<file path="config.mk">
export PLATFORM = asap7
export DESIGN_NAME = pipe_stage_reg_flat
export DESIGN_NICKNAME = d
export VERILOG_FILES = /design/src/rtl/pipe_stage_reg_if.sv /design/src/rtl/pipe_stage_reg.sv /design/src/flat_wrapper.sv
export SDC_FILE = /design/constraint.sdc
export NUM_CORES = 1
export LEC_CHECK = 0
export ABC_CLOCK_PERIOD_IN_PS = 414
export BUFFER_PORTS_ARGS = -buffer_cell BUFx2_ASAP7_75t_R
export CORE_UTILIZATION = 55
export CORNER = TC
export DETAILED_ROUTE_END_ITERATION = 12
export PLACE_DENSITY = 0.8
export SLEW_MARGIN = 5
export SYNTH_ARGS = -nofsm -noshare
export SYNTH_HDL_FRONTEND = slang
export SYNTH_SLANG_ARGS = --single-unit
</file>
<file path="constraint.sdc">
# times in ps, capacitances in fF
create_clock -name CLK -period 414 [get_ports CLK]
set_clock_uncertainty 20 [all_clocks]
set_input_delay 20.7 -clock CLK [delete_from_list [all_inputs] [get_ports CLK]]
set_output_delay 20.7 -clock CLK [all_outputs]
set_load 3 [all_outputs]
</file>
<file path="src/rtl/pipe_stage_reg_if.sv">
// Valid/ready channel bundle for pipe_stage_reg: upstream in_* and downstream out_* sides.
// Handshake: a word moves on a rising edge where valid && ready; valid must not depend on ready.
interface pipe_stage_reg_if #(
    parameter int WIDTH = 32
);
    logic             in_valid;
    logic             in_ready;
    logic [WIDTH-1:0] in_data;
    logic             in_halt;
    logic             out_valid;
    logic             out_ready;
    logic [WIDTH-1:0] out_data;
    logic             out_halt;

    modport slave (
        input  in_valid, in_data, in_halt, out_ready,
        output in_ready, out_valid, out_data, out_halt
    );

    modport master (
        output in_valid, in_data, in_halt, out_ready,
        input  in_ready, out_valid, out_data, out_halt
    );
endinterface

</file>
<file path="src/rtl/pipe_stage_reg.sv">
// Two-entry skid-buffer pipeline stage with per-word halt tag and sticky halted flag.
// Define PIPE_STAGE_FLUSH_EN to add the flush port that squashes all held words.
module pipe_stage_reg #(
    parameter int WIDTH = 32
) (
    input  logic                 CLK,
    input  logic                 RST,
    pipe_stage_reg_if.slave      bus,
`ifdef PIPE_STAGE_FLUSH_EN
    input  logic                 flush,
`endif
    output logic [1:0]           occupancy,
    output logic                 halted
);
    logic             main_v_q,    main_v_d;
    logic [WIDTH-1:0] main_data_q, main_data_d;
    logic             main_halt_q, main_halt_d;
    logic             skid_v_q,    skid_v_d;
    logic [WIDTH-1:0] skid_data_q, skid_data_d;
    logic             skid_halt_q, skid_halt_d;
    logic             halt_seen_q, halt_seen_d;
    logic             halted_q,    halted_d;

    logic flush_w;
    logic in_ready_w;
    logic accept;
    logic send;

`ifdef PIPE_STAGE_FLUSH_EN
    assign flush_w = flush;
`else
    assign flush_w = 1'b0;
`endif

    // in_ready comes only from registers so it never forms a combinational path from out_ready.
    assign in_ready_w = !skid_v_q && !halt_seen_q && !halted_q;
    assign accept     = bus.in_valid && in_ready_w;
    assign send       = main_v_q && bus.out_ready;

    always_comb begin
        main_v_d    = main_v_q;
        main_data_d = main_data_q;
        main_halt_d = main_halt_q;
        skid_v_d    = skid_v_q;
        skid_data_d = skid_data_q;
        skid_halt_d = skid_halt_q;
        halt_seen_d = halt_seen_q;
        halted_d    = halted_q || (send && main_halt_q);

        if (send && skid_v_q) begin
            main_data_d = skid_data_q;
            main_halt_d = skid_halt_q;
            skid_v_d    = 1'b0;
        end else if (accept && (!main_v_q || send)) begin
            main_v_d    = 1'b1;
            main_data_d = bus.in_data;
            main_halt_d = bus.in_halt;
        end else if (accept) begin
            skid_v_d    = 1'b1;
            skid_data_d = bus.in_data;
            skid_halt_d = bus.in_halt;
        end else if (send) begin
            main_v_d = 1'b0;
        end

        if (accept && bus.in_halt) begin
            halt_seen_d = 1'b1;
        end

        // A halt word already taken downstream keeps the stage frozen; an unsent one is squashed.
        if (flush_w) begin
            main_v_d = 1'b0;
            skid_v_d = 1'b0;
            if (!(halted_q || (send && main_halt_q))) begin
                halt_seen_d = 1'b0;
            end
        end
    end

    always_ff @(posedge CLK) begin
        if (RST) begin
            main_v_q    <= 1'b0;
            main_data_q <= '0;
            main_halt_q <= 1'b0;
            skid_v_q    <= 1'b0;
            skid_data_q <= '0;
            skid_halt_q <= 1'b0;
            halt_seen_q <= 1'b0;
            halted_q    <= 1'b0;
        end else begin
            main_v_q    <= main_v_d;
            main_data_q <= main_data_d;
            main_halt_q <= main_halt_d;
            skid_v_q    <= skid_v_d;
            skid_data_q <= skid_data_d;
            skid_halt_q <= skid_halt_d;
            halt_seen_q <= halt_seen_d;
            halted_q    <= halted_d;
        end
    end

    assign bus.in_ready  = in_ready_w;
    assign bus.out_valid = main_v_q;
    assign bus.out_data  = main_data_q;
    assign bus.out_halt  = main_halt_q;
    assign occupancy     = {1'b0, main_v_q} + {1'b0, skid_v_q};
    assign halted        = halted_q;
endmodule

</file>
<file path="src/flat_wrapper.sv">
// flat-port wrapper written by rule: the top's interface ports become plain ports
module pipe_stage_reg_flat 
#(
    parameter int WIDTH = 32
)
  (CLK, RST, occupancy, halted, bus_in_valid, bus_in_data, bus_in_halt, bus_out_ready, bus_in_ready, bus_out_valid, bus_out_data, bus_out_halt);
  pipe_stage_reg_if #(.WIDTH(WIDTH)) bus_i ();
  input  logic CLK;
  input  logic RST;
  output logic [1:0] occupancy;
  output logic halted;
  input wire logic [$bits(bus_i.in_valid)-1:0] bus_in_valid;
  input wire logic [$bits(bus_i.in_data)-1:0] bus_in_data;
  input wire logic [$bits(bus_i.in_halt)-1:0] bus_in_halt;
  input wire logic [$bits(bus_i.out_ready)-1:0] bus_out_ready;
  output wire logic [$bits(bus_i.in_ready)-1:0] bus_in_ready;
  output wire logic [$bits(bus_i.out_valid)-1:0] bus_out_valid;
  output wire logic [$bits(bus_i.out_data)-1:0] bus_out_data;
  output wire logic [$bits(bus_i.out_halt)-1:0] bus_out_halt;
  assign bus_i.in_valid = bus_in_valid;
  assign bus_i.in_data = bus_in_data;
  assign bus_i.in_halt = bus_in_halt;
  assign bus_i.out_ready = bus_out_ready;
  assign bus_in_ready = bus_i.in_ready;
  assign bus_out_valid = bus_i.out_valid;
  assign bus_out_data = bus_i.out_data;
  assign bus_out_halt = bus_i.out_halt;
  pipe_stage_reg #(.WIDTH(WIDTH)) u_core (.CLK(CLK), .RST(RST), .bus(bus_i), .occupancy(occupancy), .halted(halted));
endmodule
</file>
* Word level (Yosys, flattened, before mapping) *
Index checks and enable logic that the tools add are counted.
W data, S select, Z words.

storage, ports and cells
  register bits = 70
  input bits = 37
  output and inout bits = 38
  logic and storage cells = 39

operators by class
  add/sub/neg operators = 1
  equality and inequality tests = 1
  mux-type cells = 7
  bitwise logic cells = 2
  reduce and logical (&&, ||, !) cells = 20

operator list
  operator              number
  $mux W32              2
  $logic_and A1 B1 Y1   8
  $reduce_and A3 Y1     2
  $mux W1               5
  $logic_not A1 Y1      4
  $reduce_bool A2 Y1    2
  $add A1 B1 Y2         1
  $logic_or A1 B1 Y1    2
  $ne A2 B2 Y1 const B  1
  $not A1 Y1            2
  $reduce_and A2 Y1     1
  $reduce_or A2 Y1      1

* Logic depth before layout (Yosys ltp) *
Gate-level depths: netlist of run 1.

  depth after elaboration = 7
  depth in mapped cells = 6
  mapped depth without buffers = 4

* Worst setup path after synthesis of run 1 *
OpenSTA, ideal clock, no wires.

  path type = register to register
  from = reg u_core.main_v_q, in the netlist u_core.bus.out_valid
  to = reg u_core.main_data_q[10], in the netlist u_core.bus.out_data[10]
  setup time = 21.1 ps
  arrival = 211.0 ps
  setup slack = 161.9 ps
  cell stages (with the launch flop) = 6
  path buffers = 1
  clock period less this slack = 252.1 ps
  cell sequence = DFFHQNx1 > NOR2x2 > AOI21x1 > NAND2x2 > BUFx4f > OAI21x1

on the way
  cells in the longest elaborated chain, start to end = 4
  elaborated cells on any way between the ends = 7

ends and longest elaborated chain
  what                                                     RTL line                                    text
  start, declared                                          pipe_stage_reg.sv:15                        logic main_v_q, main_v_d;
  start signal, assigned                                   pipe_stage_reg.sv:91                        main_v_q <= main_v_d;
  $logic_not A1 Y1 or $logic_and A1 B1 Y1 (tied branches)  pipe_stage_reg.sv:54, pipe_stage_reg.sv:38
  $logic_or A1 B1 Y1                                       pipe_stage_reg.sv:54                        end else if (accept && (!main_v_q || send)) begin
  $logic_and A1 B1 Y1                                      pipe_stage_reg.sv:54
  $reduce_bool A2 Y1 (no source line)                      --
  end signal, assigned                                     pipe_stage_reg.sv:92                        main_data_q <= main_data_d;
  end, declared                                            pipe_stage_reg.sv:16                        logic [WIDTH-1:0] main_data_q, main_data_d;

Several ways; a longest one is shown, not always the timed one.
A chain may end at the register's enable or synchronous reset.

* Worst setup path after layout of run 1 *
  from = reg u_core.main_v_q, in the netlist u_core.bus.out_valid
  to = reg u_core.skid_data_q[16]

on the way
  cells in the longest elaborated chain, start to end = 5
  elaborated cells on any way between the ends = 8

ends and longest elaborated chain
  what                                                     RTL line                                    text
  $logic_not A1 Y1 or $logic_and A1 B1 Y1 (tied branches)  pipe_stage_reg.sv:54, pipe_stage_reg.sv:38
  $logic_or A1 B1 Y1                                       pipe_stage_reg.sv:54
  $logic_and A1 B1 Y1                                      pipe_stage_reg.sv:54
  $not A1 Y1 (no source line)                              --
  $reduce_and A3 Y1 (no source line) *                     --
  end signal, assigned                                     pipe_stage_reg.sv:95                        skid_data_q <= skid_data_d;
  end, declared                                            pipe_stage_reg.sv:19                        logic [WIDTH-1:0] skid_data_q, skid_data_d;

Every way passes the cells marked *; elsewhere a longest branch is shown, timed or not.

==> impl_results.md, run 1 <==
* Worst Path Buf+Inv at 2
* Num CTS Buffers at 9
* Effective utilization at floorplan at about 56%
* Remaining global-route overflow at 0
* Max clock buf depth at 2
* Destination of the critical timing path: u_core.skid_data_q[16]
* Ordered list of cells on the worst path: NOR2x2 > NAND2x2 > BUFx3 > NAND2x1 > OA211x2 > BUFx2
* Final-layout fill cell count at 478
* Number of inserted diodes at 0
* Share of synthesized area occupied by flip-flops and latches at between 30% and 40%
* Result of the run: finished clean
* First-pass iteration count of the detailed router at 4
* P&R area growth vs syn at 28.2%
* Post-CTS setup buffers at 0
* Pin count of the biggest net entering global routing at 69
* Number of distinct library cells after synthesis at 21
* Launching point of the worst reg2reg path: u_core.bus.out_valid
* Clock network latency to the later pin of the worst-skew pair at about 64 ps
* Number of violations reported at the end of detailed-routing iteration 0 at 95
* Static Leak at approximately 64 nW
* CP Capture Type: flop
* Final number of max-transition violations at 0
* Crit path from: u_core.bus.out_valid
* Path type of the worst setup path: reg2reg
* Summed negative setup slack over all endpoints at 0 ps
* Hpwl dp at a little over 600 µm
* Detail Route Antenna Nets at 0
* Register area at just over 20 µm²
* Count of endpoints failing hold in the final timing report at 0
* Number of setup violations in the final report at 0
* Class of the tightest hold or removal check: in2reg
* H-tree lvl count at 3
* Post-synthesis sequential element count at 70
* CP top delay family: simple AND/OR/NAND/NOR gates
* Synthesis Warnings at 1
* Cell row count at 36
* Required time worst endpoint at ~450 ps
* Global-route wire length before repair at ~1800 µm
* List of most frequent post-synthesis cells: 70 x DFFHQNx1, 38 x INVx1, 36 x AND3x1
* RSZ-0062 raised after global routing: false
* Tot GR Track Use at a little under a tenth
* Cell with the most instances after synthesis: DFFHQNx1
* IO Port Bufs at 74
* Tightest slew margin relative to the limit at between 20 and 30%
* Die area at between 100 and 150 µm²
* Total DRC errors in the routed layout at 0
* Area leader, netlist: DFFHQNx1
* Destination of the worst register-to-register timing path: u_core.skid_data_q[16]
* Highest fanout seen on the critical path at 29
* Kind of start point of the critical path: flop
* Nets@finish at between 600 and 700
* Post-synthesis net count at around 470
* Ports at 75
* Area of combinational cells with multiple inputs at 27.9 µm²
* Power per standard cell area at between 6000 and 7000 nW/µm²
* Post-Synthesis Cells at roughly 430
* Height of the die at ~12 µm
* Worst EP arrival at ~380 ps
* Upper clock frequency limit at approximately 3 GHz
* Number of logic stages on the critical path including buffering at 6
* Synth area leaders: DFFHQNx1 38%, AOI21x1 7.6%, OA211x2 7.2%
* Via-to-Cell Ratio at around 6.5
* Routed WL per cell at 1.54 µm
* TritonCTS clock tree: done
* Async set-reset flop share out of synthesis at 0%
* Clk sink count at 70
* Vias after detailed routing at between 4000 and 5000
* Max-Cap Viols at 0
* Transition at the pin with the smallest max-transition slack at 237 ps
* Worst-path clk slew at ~36 ps
* Routability-driven placement congestion ratio at between 0.5 and 0.6
* Share of final-layout standard cells stronger than drive strength 1 at 48.5%
* Mean instance size in the synthesized netlist at roughly 0.12 µm²
* Delay of the slowest cell on the worst path at about 86 ps
* Clock tree root driver cell: BUFx2
* Core Region at 95.5 µm²
* Period minus WS final at around 340 ps
* Utilization of the core after routing at ~72%
* Fraction of synthesized cell area taken by the top area cell type at between 30% and 40%
* Most used flip-flop cell after synthesis: DFFHQNx1
* R2R setup slack at approximately 70 ps
* Post-detailed-routing wire length at between 1000 and 1500 µm
* Cell area after synthesis at roughly 54 µm²
* Part of the cycle the worst path needs at between 80 and 90%
* Critical-path cell with the highest stage delay: DFFHQNx1
* VDD IR-drop max at 0.00242 V
* Die width at roughly 12 µm
* Via count of the first global-routing pass at around 4200
* R2R cell count at 6
-- layer usage --
layer  global-route usage (%)  vias up  wire, µm
M1                          -     1807         -
M2                       20.2     2323       370
M3                       19.4      256       530
M4                       2.81       56       104
M5                       3.80        0        46
M6                          0        0         0
M7                          0        -         0
-- worst min path at each step --
stage	from	to	slack, ps	depth (start not counted)
after floorplan	bus_in_halt	u_core.halt_seen_q	10	2
after global placement	bus_in_halt	u_core.halt_seen_q	34	3
after CTS	bus_in_data[17]	u_core.bus.out_data[17]	0.03	6
final	bus_in_data[29]	u_core.bus.out_data[29]	3	6
after detailed placement	bus_in_halt	u_core.halt_seen_q	36	3
after global routing	bus_in_data[0]	u_core.bus.out_data[0]	0.02	6
-- report_power, final --
group          internal [mW]  switching [mW]
combinational         0.0535          0.0594
sequential             0.218         0.00841
clock                 0.0639          0.0696
-- layout make-up --
type	instances	share of cell area, %
Timing Repair Buffer	205	22.0
Clock buffer	15	2.29
Sequential cell	70	29.6
Tap cell	72	3.05
Clock inverter	1	0.106
Inverter	38	2.41
Multi-Input combinational cell	281	40.6
-- worst min-delay path, cell delays in order --
cell and delay (ps):
BUFx2 15, BUFx2 17, BUFx2 19, AOI21x1 8, OR3x1 16, OAI21x1 9
-- cells in the final DEF (no fill, tap or decap) --
| cell type | synthesis | layout |
|---|---|---|
| AND2x2 | 1 | 1 |
| AND3x1 | 36 | 36 |
| AND4x2 | 1 | 1 |
| AO21x1 | 33 | 33 |
| AO221x1 | 1 | 1 |
| AOI21x1 | 35 | 35 |
| BUFx10 | 0 | 3 |
| BUFx2 | 25 | 207 |
| BUFx3 | 9 | 7 |
| BUFx4f | 2 | 2 |
| BUFx6f | 6 | 1 |
| DFFHQNx1 | 70 | 70 |
| INVx1 | 38 | 38 |
| INVx3 | 0 | 1 |
| NAND2x1 | 34 | 34 |
| NAND2x2 | 2 | 2 |
| NOR2x2 | 2 | 2 |
| OA211x2 | 33 | 33 |
| OA21x2 | 1 | 1 |
| OAI21x1 | 33 | 33 |
| OR2x2 | 34 | 34 |
| OR3x1 | 34 | 34 |
| XOR2x2 | 1 | 1 |
-- metrics by stage --
step           cell area [µm²]  setup WS, ps  hold slack, ps  instances  power (mW)
2_1_floorplan             53.7           162            9.88        431       0.310
3_3_place_gp              58.3          84.2            34.1        543       0.329
3_5_place_dp              58.3          79.9            35.5        543       0.330
4_1_cts                   67.9          77.9          0.0279        668       0.471
5_1_grt                   68.9          64.2          0.0183        682       0.485
6_report                  68.9          71.6            2.51        682       0.473
-- sequential cells by signal, indices dropped and copies added, names as in the netlist --
name                  count
u_core.bus.out_halt       1
u_core.halted             1
u_core.skid_v_q           1
u_core.bus.out_data      32
u_core.bus.out_valid      1
u_core.skid_halt_q        1
u_core.skid_data_q       32
u_core.halt_seen_q        1
-- timing repair --
| action | CTS | global route |
|---|---|---|
| setup endpoints to repair | 0 | 0 |
| resized for setup | 0 | 0 |
| hold buffers | 109 | 14 |
| hold endpoints to repair | 68 | 14 |
-- cells by family after synthesis --
logic type / after synthesis / synth area share [%]
AOI/OAI and AO/OA: 136 / 27.8
xor gates and xnor gates: 1 / 0.299
buffers and inverters: 80 / 10.0
DFF: 70 / 38.0
and+or+nand+nor: 144 / 23.9
No activity file was read; power rests on OpenSTA's default activity.
==> run 2: changes to the inputs <==
- ABC_CLOCK_PERIOD_IN_PS: 414 -> 310
- CORE_UTILIZATION: 55 -> 51
- PLACE_DENSITY: 0.8 -> 0.78
- clock period: 414 -> 310 ps (I/O delays scaled with it)
==> impl_results.md, run 2 (same netlist as run 1, synthesis figures left out) <==
* Worst-path clk slew at between 30 and 40 ps
* Placed Cells incl. Taps at roughly 550
* Global-route wire length before repair at ~1900 µm
* Class of the tightest hold or removal check: in2reg
* Transition at the pin with the smallest max-transition slack at roughly 150 ps
* Post-CTS setup buffers at 0
* H-tree lvl count at 3
* Via count of the first global-routing pass at 4374
* Part of the cycle the worst path needs at 95.9%
* Most common library cell in the layout ignoring fill and taps: BUFx2
* Vias after detailed routing at about 4600
* Routed WL per cell at around 1.6 µm
* CP Capture Type: flop
* Detail Route Antenna Nets at 0
* Power Total at between 0.6 and 0.7 mW
* Count of endpoints failing hold in the final timing report at 0
* Routability-driven placement congestion ratio at ~0.52
* Path type of the worst setup path: reg2reg
* Final number of max-transition violations at 0
* Tightest slew margin relative to the limit at between 50% and 60%
* Tot GR Track Use at ~9.3%
* Period minus WS final at 297 ps
* Max-Cap Viols at 0
* Post-Place Worst Slack at roughly 39 ps
* Most frequent cells in the layout: 232 x BUFx2, 69 x DFFHQNx1, 38 x INVx1, 36 x AND3x1, 35 x AOI21x1
* Result of the run: finished clean
* Ports at 75
* Total DRC errors in the routed layout at 0
* Final-layout fill cell count at 532
* Static Leak at ~66 nW
* Post-route insts no fill at between 700 and 800
* Kind of start point of the critical path: flop
* Num CTS Buffers at 9
* Required time worst endpoint at 342 ps
* Clock network latency to the later pin of the worst-skew pair at around 64 ps
* Number of inserted diodes at 0
* Pin count of the biggest net entering global routing at 69
* Height of the die at around 12 µm
* Cell row count at 37
* Number of violations reported at the end of detailed-routing iteration 0 at 121
* Clk sink count at 70
* P&R area growth vs syn at 32.0%
* Die area at ~150 µm²
* Clock tree root driver cell: BUFx2
* Effective utilization at floorplan at 52.7%
* IO Port Bufs at 74
* Worst EP arrival at around 330 ps
* Post-place instance area at 58.9 µm²
* Core Region at around 100 µm²
* Hpwl dp at around 660 µm
* Power per standard cell area at 8750 nW/µm²
* Via-to-Cell Ratio at between 6 and 7
* First-pass iteration count of the detailed router at 4
* Number of setup violations in the final report at 0
* Summed negative setup slack over all endpoints at 0 ps
* Max clock buf depth at 2
* Die width at between 10 and 15 µm
* TritonCTS clock tree: done
* Layout Cell Area excl Fill at 70.9 µm²
* Remaining global-route overflow at 0
* Highest fanout seen on the critical path at 47
* VDD IR-drop max at between 0.002 and 0.003 V
* Share of final-layout standard cells stronger than drive strength 1 at roughly 51%
* Post-detailed-routing wire length at 1140 µm
* Nets@finish at between 600 and 700
* Worst setup slack after layout at roughly 13 ps
* Upper clock frequency limit at 3.36 GHz
* RSZ-0062 raised after global routing: false
==> run 2: where the power goes <==
| part | switching [mW] | internal (mW) |
|---|---|---|
| logic | 0.0821 | 0.0779 |
| clock network | 0.0897 | 0.0680 |
| registers | 0.0115 | 0.291 |
| total | 0.183 | 0.437 |
==> run 2: layout make-up <==
class	count	area, µm²	share of cell area, %
flip-flops and latches	70	20.4	28.8
clock buffers	14	1.33	1.87
well taps	74	2.16	3.04
repair buffers	232	17.4	24.6
multi-input cells	281	27.9	39.4
inverters	38	1.66	2.34
==> run 2: worst max-delay path: stages (launching register included) <==
cell	delay, ps
DFFHQNx1	82
AND4x2	53
NAND2x2	13
BUFx6f	38
NAND2x1	21
OA211x2	29
BUFx2	18
==> run 2: final timing paths <==
path,startpoint,end,slack [ps],depth (start not counted)
worst min-delay path,bus_in_valid,u_core.halt_seen_q,9,6
worst min register to register,u_core.bus.out_data[21],u_core.bus.out_data[21],59,3
worst max-delay path,u_core.skid_v_q,u_core.skid_data_q[17],13,6
worst max register to register,u_core.skid_v_q,u_core.skid_data_q[17],13,6
==> run 2: per-stage QoR <==
| stage | util, % | hold WS [ps] |
|---|---|---|
| after floorplan | - | 4.68 |
| after global placement | 57.7 | 29.9 |
| after detailed placement | 57.7 | 30.8 |
| after CTS | 67.1 | -38.2 |
| after global routing | 69.6 | 4.34 |
| final | 69.6 | 8.58 |
==> run 2: routing by layer <==
metal / wire (µm) / part of all wire [%] / GRT usage [%]
M7: 0 / 0 / 0
M6: 0 / 0 / 0
M5: 40 / 3.5 / 3.68
M4: 96 / 8.4 / 2.51
M3: 589 / 52 / 18.8
M2: 416 / 36 / 20.3
==> run 2: timing repair <==
item | CTS | global route
hold buffers | 113 | 34
endpoints found under the setup margin | 0 | 1
hold endpoints to repair | 69 | 28
gates resized for setup | 0 | 1
==> run 3: changes to the inputs <==
- CORE_UTILIZATION: 51 -> 50
- PLACE_DENSITY: 0.78 -> 0.76
==> impl_results.md, run 3 (same netlist as run 1, synthesis figures left out) <==
* Result of the run: finished clean
* H-tree lvl count at 3
* Vias after detailed routing at 4561
* Final number of max-transition violations at 0
* Most common library cell in the layout ignoring fill and taps: BUFx2
* Number of setup violations in the final report at 0
* Cell row count at 38
* Count of endpoints failing hold in the final timing report at 0
* Pin count of the biggest net entering global routing at between 40 and 50
* Detail Route Antenna Nets at 0
* Routability-driven placement congestion ratio at between 0.5 and 0.6
* Number of inserted diodes at 0
* Hpwl dp at about 680 µm
* Highest fanout seen on the critical path at 47
* Via-to-Cell Ratio at roughly 6.5
* IO Port Bufs at 74
* Post-Place Worst Slack at between 30 and 40 ps
* Upper clock frequency limit at 3.34 GHz
* Kind of start point of the critical path: flop
* First-pass iteration count of the detailed router at 4
* Worst setup slack after layout at between 10 and 15 ps
* Via count of the first global-routing pass at ~4400
* VDD IR-drop max at ~0.0037 V
* Path type of the worst setup path: reg2reg
* Tot GR Track Use at a little under a tenth
* P&R area growth vs syn at 31.0%
* Num CTS Buffers at 9
* TritonCTS clock tree: done
* Worst EP arrival at 332 ps
* Clk sink count at 70
* Summed negative setup slack over all endpoints at 0 ps
* Total DRC errors in the routed layout at 0
* Clock network latency to the later pin of the worst-skew pair at approximately 64 ps
* CP Capture Type: flop
* Die area at 153 µm²
* Period minus WS final at 300 ps
* Tightest slew margin relative to the limit at ~59%
* Ports at 75
* Share of final-layout standard cells stronger than drive strength 1 at 50.3%
* Power per standard cell area at about 8700 nW/µm²
* Max-Cap Viols at 0
* Worst-path clk slew at 32 ps
* Area of combinational cells with multiple inputs at between 20 and 30 µm²
* RSZ-0062 raised after global routing: false
* Height of the die at roughly 12 µm
* Post-detailed-routing wire length at 1160 µm
* Global-route wire length before repair at roughly 1900 µm
* Part of the cycle the worst path needs at a little under 100%
* Required time worst endpoint at between 300 and 400 ps
* Post-CTS setup buffers at 0
* Routed WL per cell at between 1.5 and 2 µm
* Post-Route Hold Slack at between 4 and 5 ps
* Most frequent cells in the layout: 225 x BUFx2, 69 x DFFHQNx1, 38 x INVx1, 36 x AND3x1, 35 x AOI21x1
* Number of violations reported at the end of detailed-routing iteration 0 at approximately 110
* Effective utilization at floorplan at about half
* Remaining global-route overflow at 0
* Max clock buf depth at 2
* Register area at ~20 µm²
* Class of the tightest hold or removal check: in2reg
* Static Leak at between 60 and 70 nW
* Clock tree root driver cell: BUFx2
* Final-layout fill cell count at around 560
* Nets@finish at 662
* Transition at the pin with the smallest max-transition slack at ~130 ps
* Die width at roughly 12 µm
* Core Region at ~110 µm²
## run 3: cell types whose count changed in the layout (fill, tap and decap cells not counted), sizes merged
cell / previous run / this run
BUF: 246 / 241
## run 3: power by group
group          leakage [nW]  switching, mW  internal [mW]
clock network          1.40         0.0885         0.0638
registers              15.6         0.0113          0.291
logic                  48.3         0.0819         0.0759
total                  65.3          0.182          0.431
## run 3: worst paths after layout
check,startpoint,slack [ps],end,depth (start not counted)
min reg2reg,u_core.halt_seen_q,56,u_core.halt_seen_q,2
max,u_core.skid_v_q,10,u_core.skid_data_q[10],6
max reg2reg,u_core.skid_v_q,10,u_core.skid_data_q[10],6
min,RST,5,u_core.bus.out_data[18],5
## run 3: final cells by class
type / count / area share (%)
clock buffer: 16 / 1.91
tap: 76 / 3.15
multi-input combinational: 281 / 39.7
sequential: 70 / 29.0
inverter: 38 / 2.36
timing repair buffer: 225 / 23.9
## run 3: per-stage QoR
| step | util (%) | instance area, µm² | power, mW | cells |
|---|---|---|---|---|
| finish | 66.5 | 70.4 | 0.613 | 706 |
| global route | 66.5 | 70.4 | 0.632 | 706 |
| CTS | 65.0 | 68.7 | 0.609 | 684 |
| detailed placement | 55.8 | 59.0 | 0.444 | 553 |
| global placement | 55.8 | 59.0 | 0.443 | 553 |
| floorplan | - | 53.7 | 0.414 | 431 |
## run 3: critical path: stages, from the launching register on
cell and delay, ps:
DFFHQNx1 82, AND4x2 53, NAND2x2 13, BUFx6f 36
NAND2x1 23, OA211x2 29, BUFx2 18
## run 3: timing repair
item,in CTS,in global routing
endpoints found under the hold margin,68,18
hold buffers,115,22
endpoints found under the setup margin,0,1
gates resized for setup,0,1
## run 3: metal layers
layer / wire, µm / vias to the layer above / part of all wire (%) / GRT usage (%)
M6: 0 / 0 / 0 / 0
M1: - / 1847 / - / -
M7: 0 / - / 0 / 0
M4: 121 / 56 / 10 / 2.89
M2: 400 / 2380 / 35 / 20.4
M3: 584 / 278 / 51 / 19.2
M5: 49 / 0 / 4.2 / 3.35
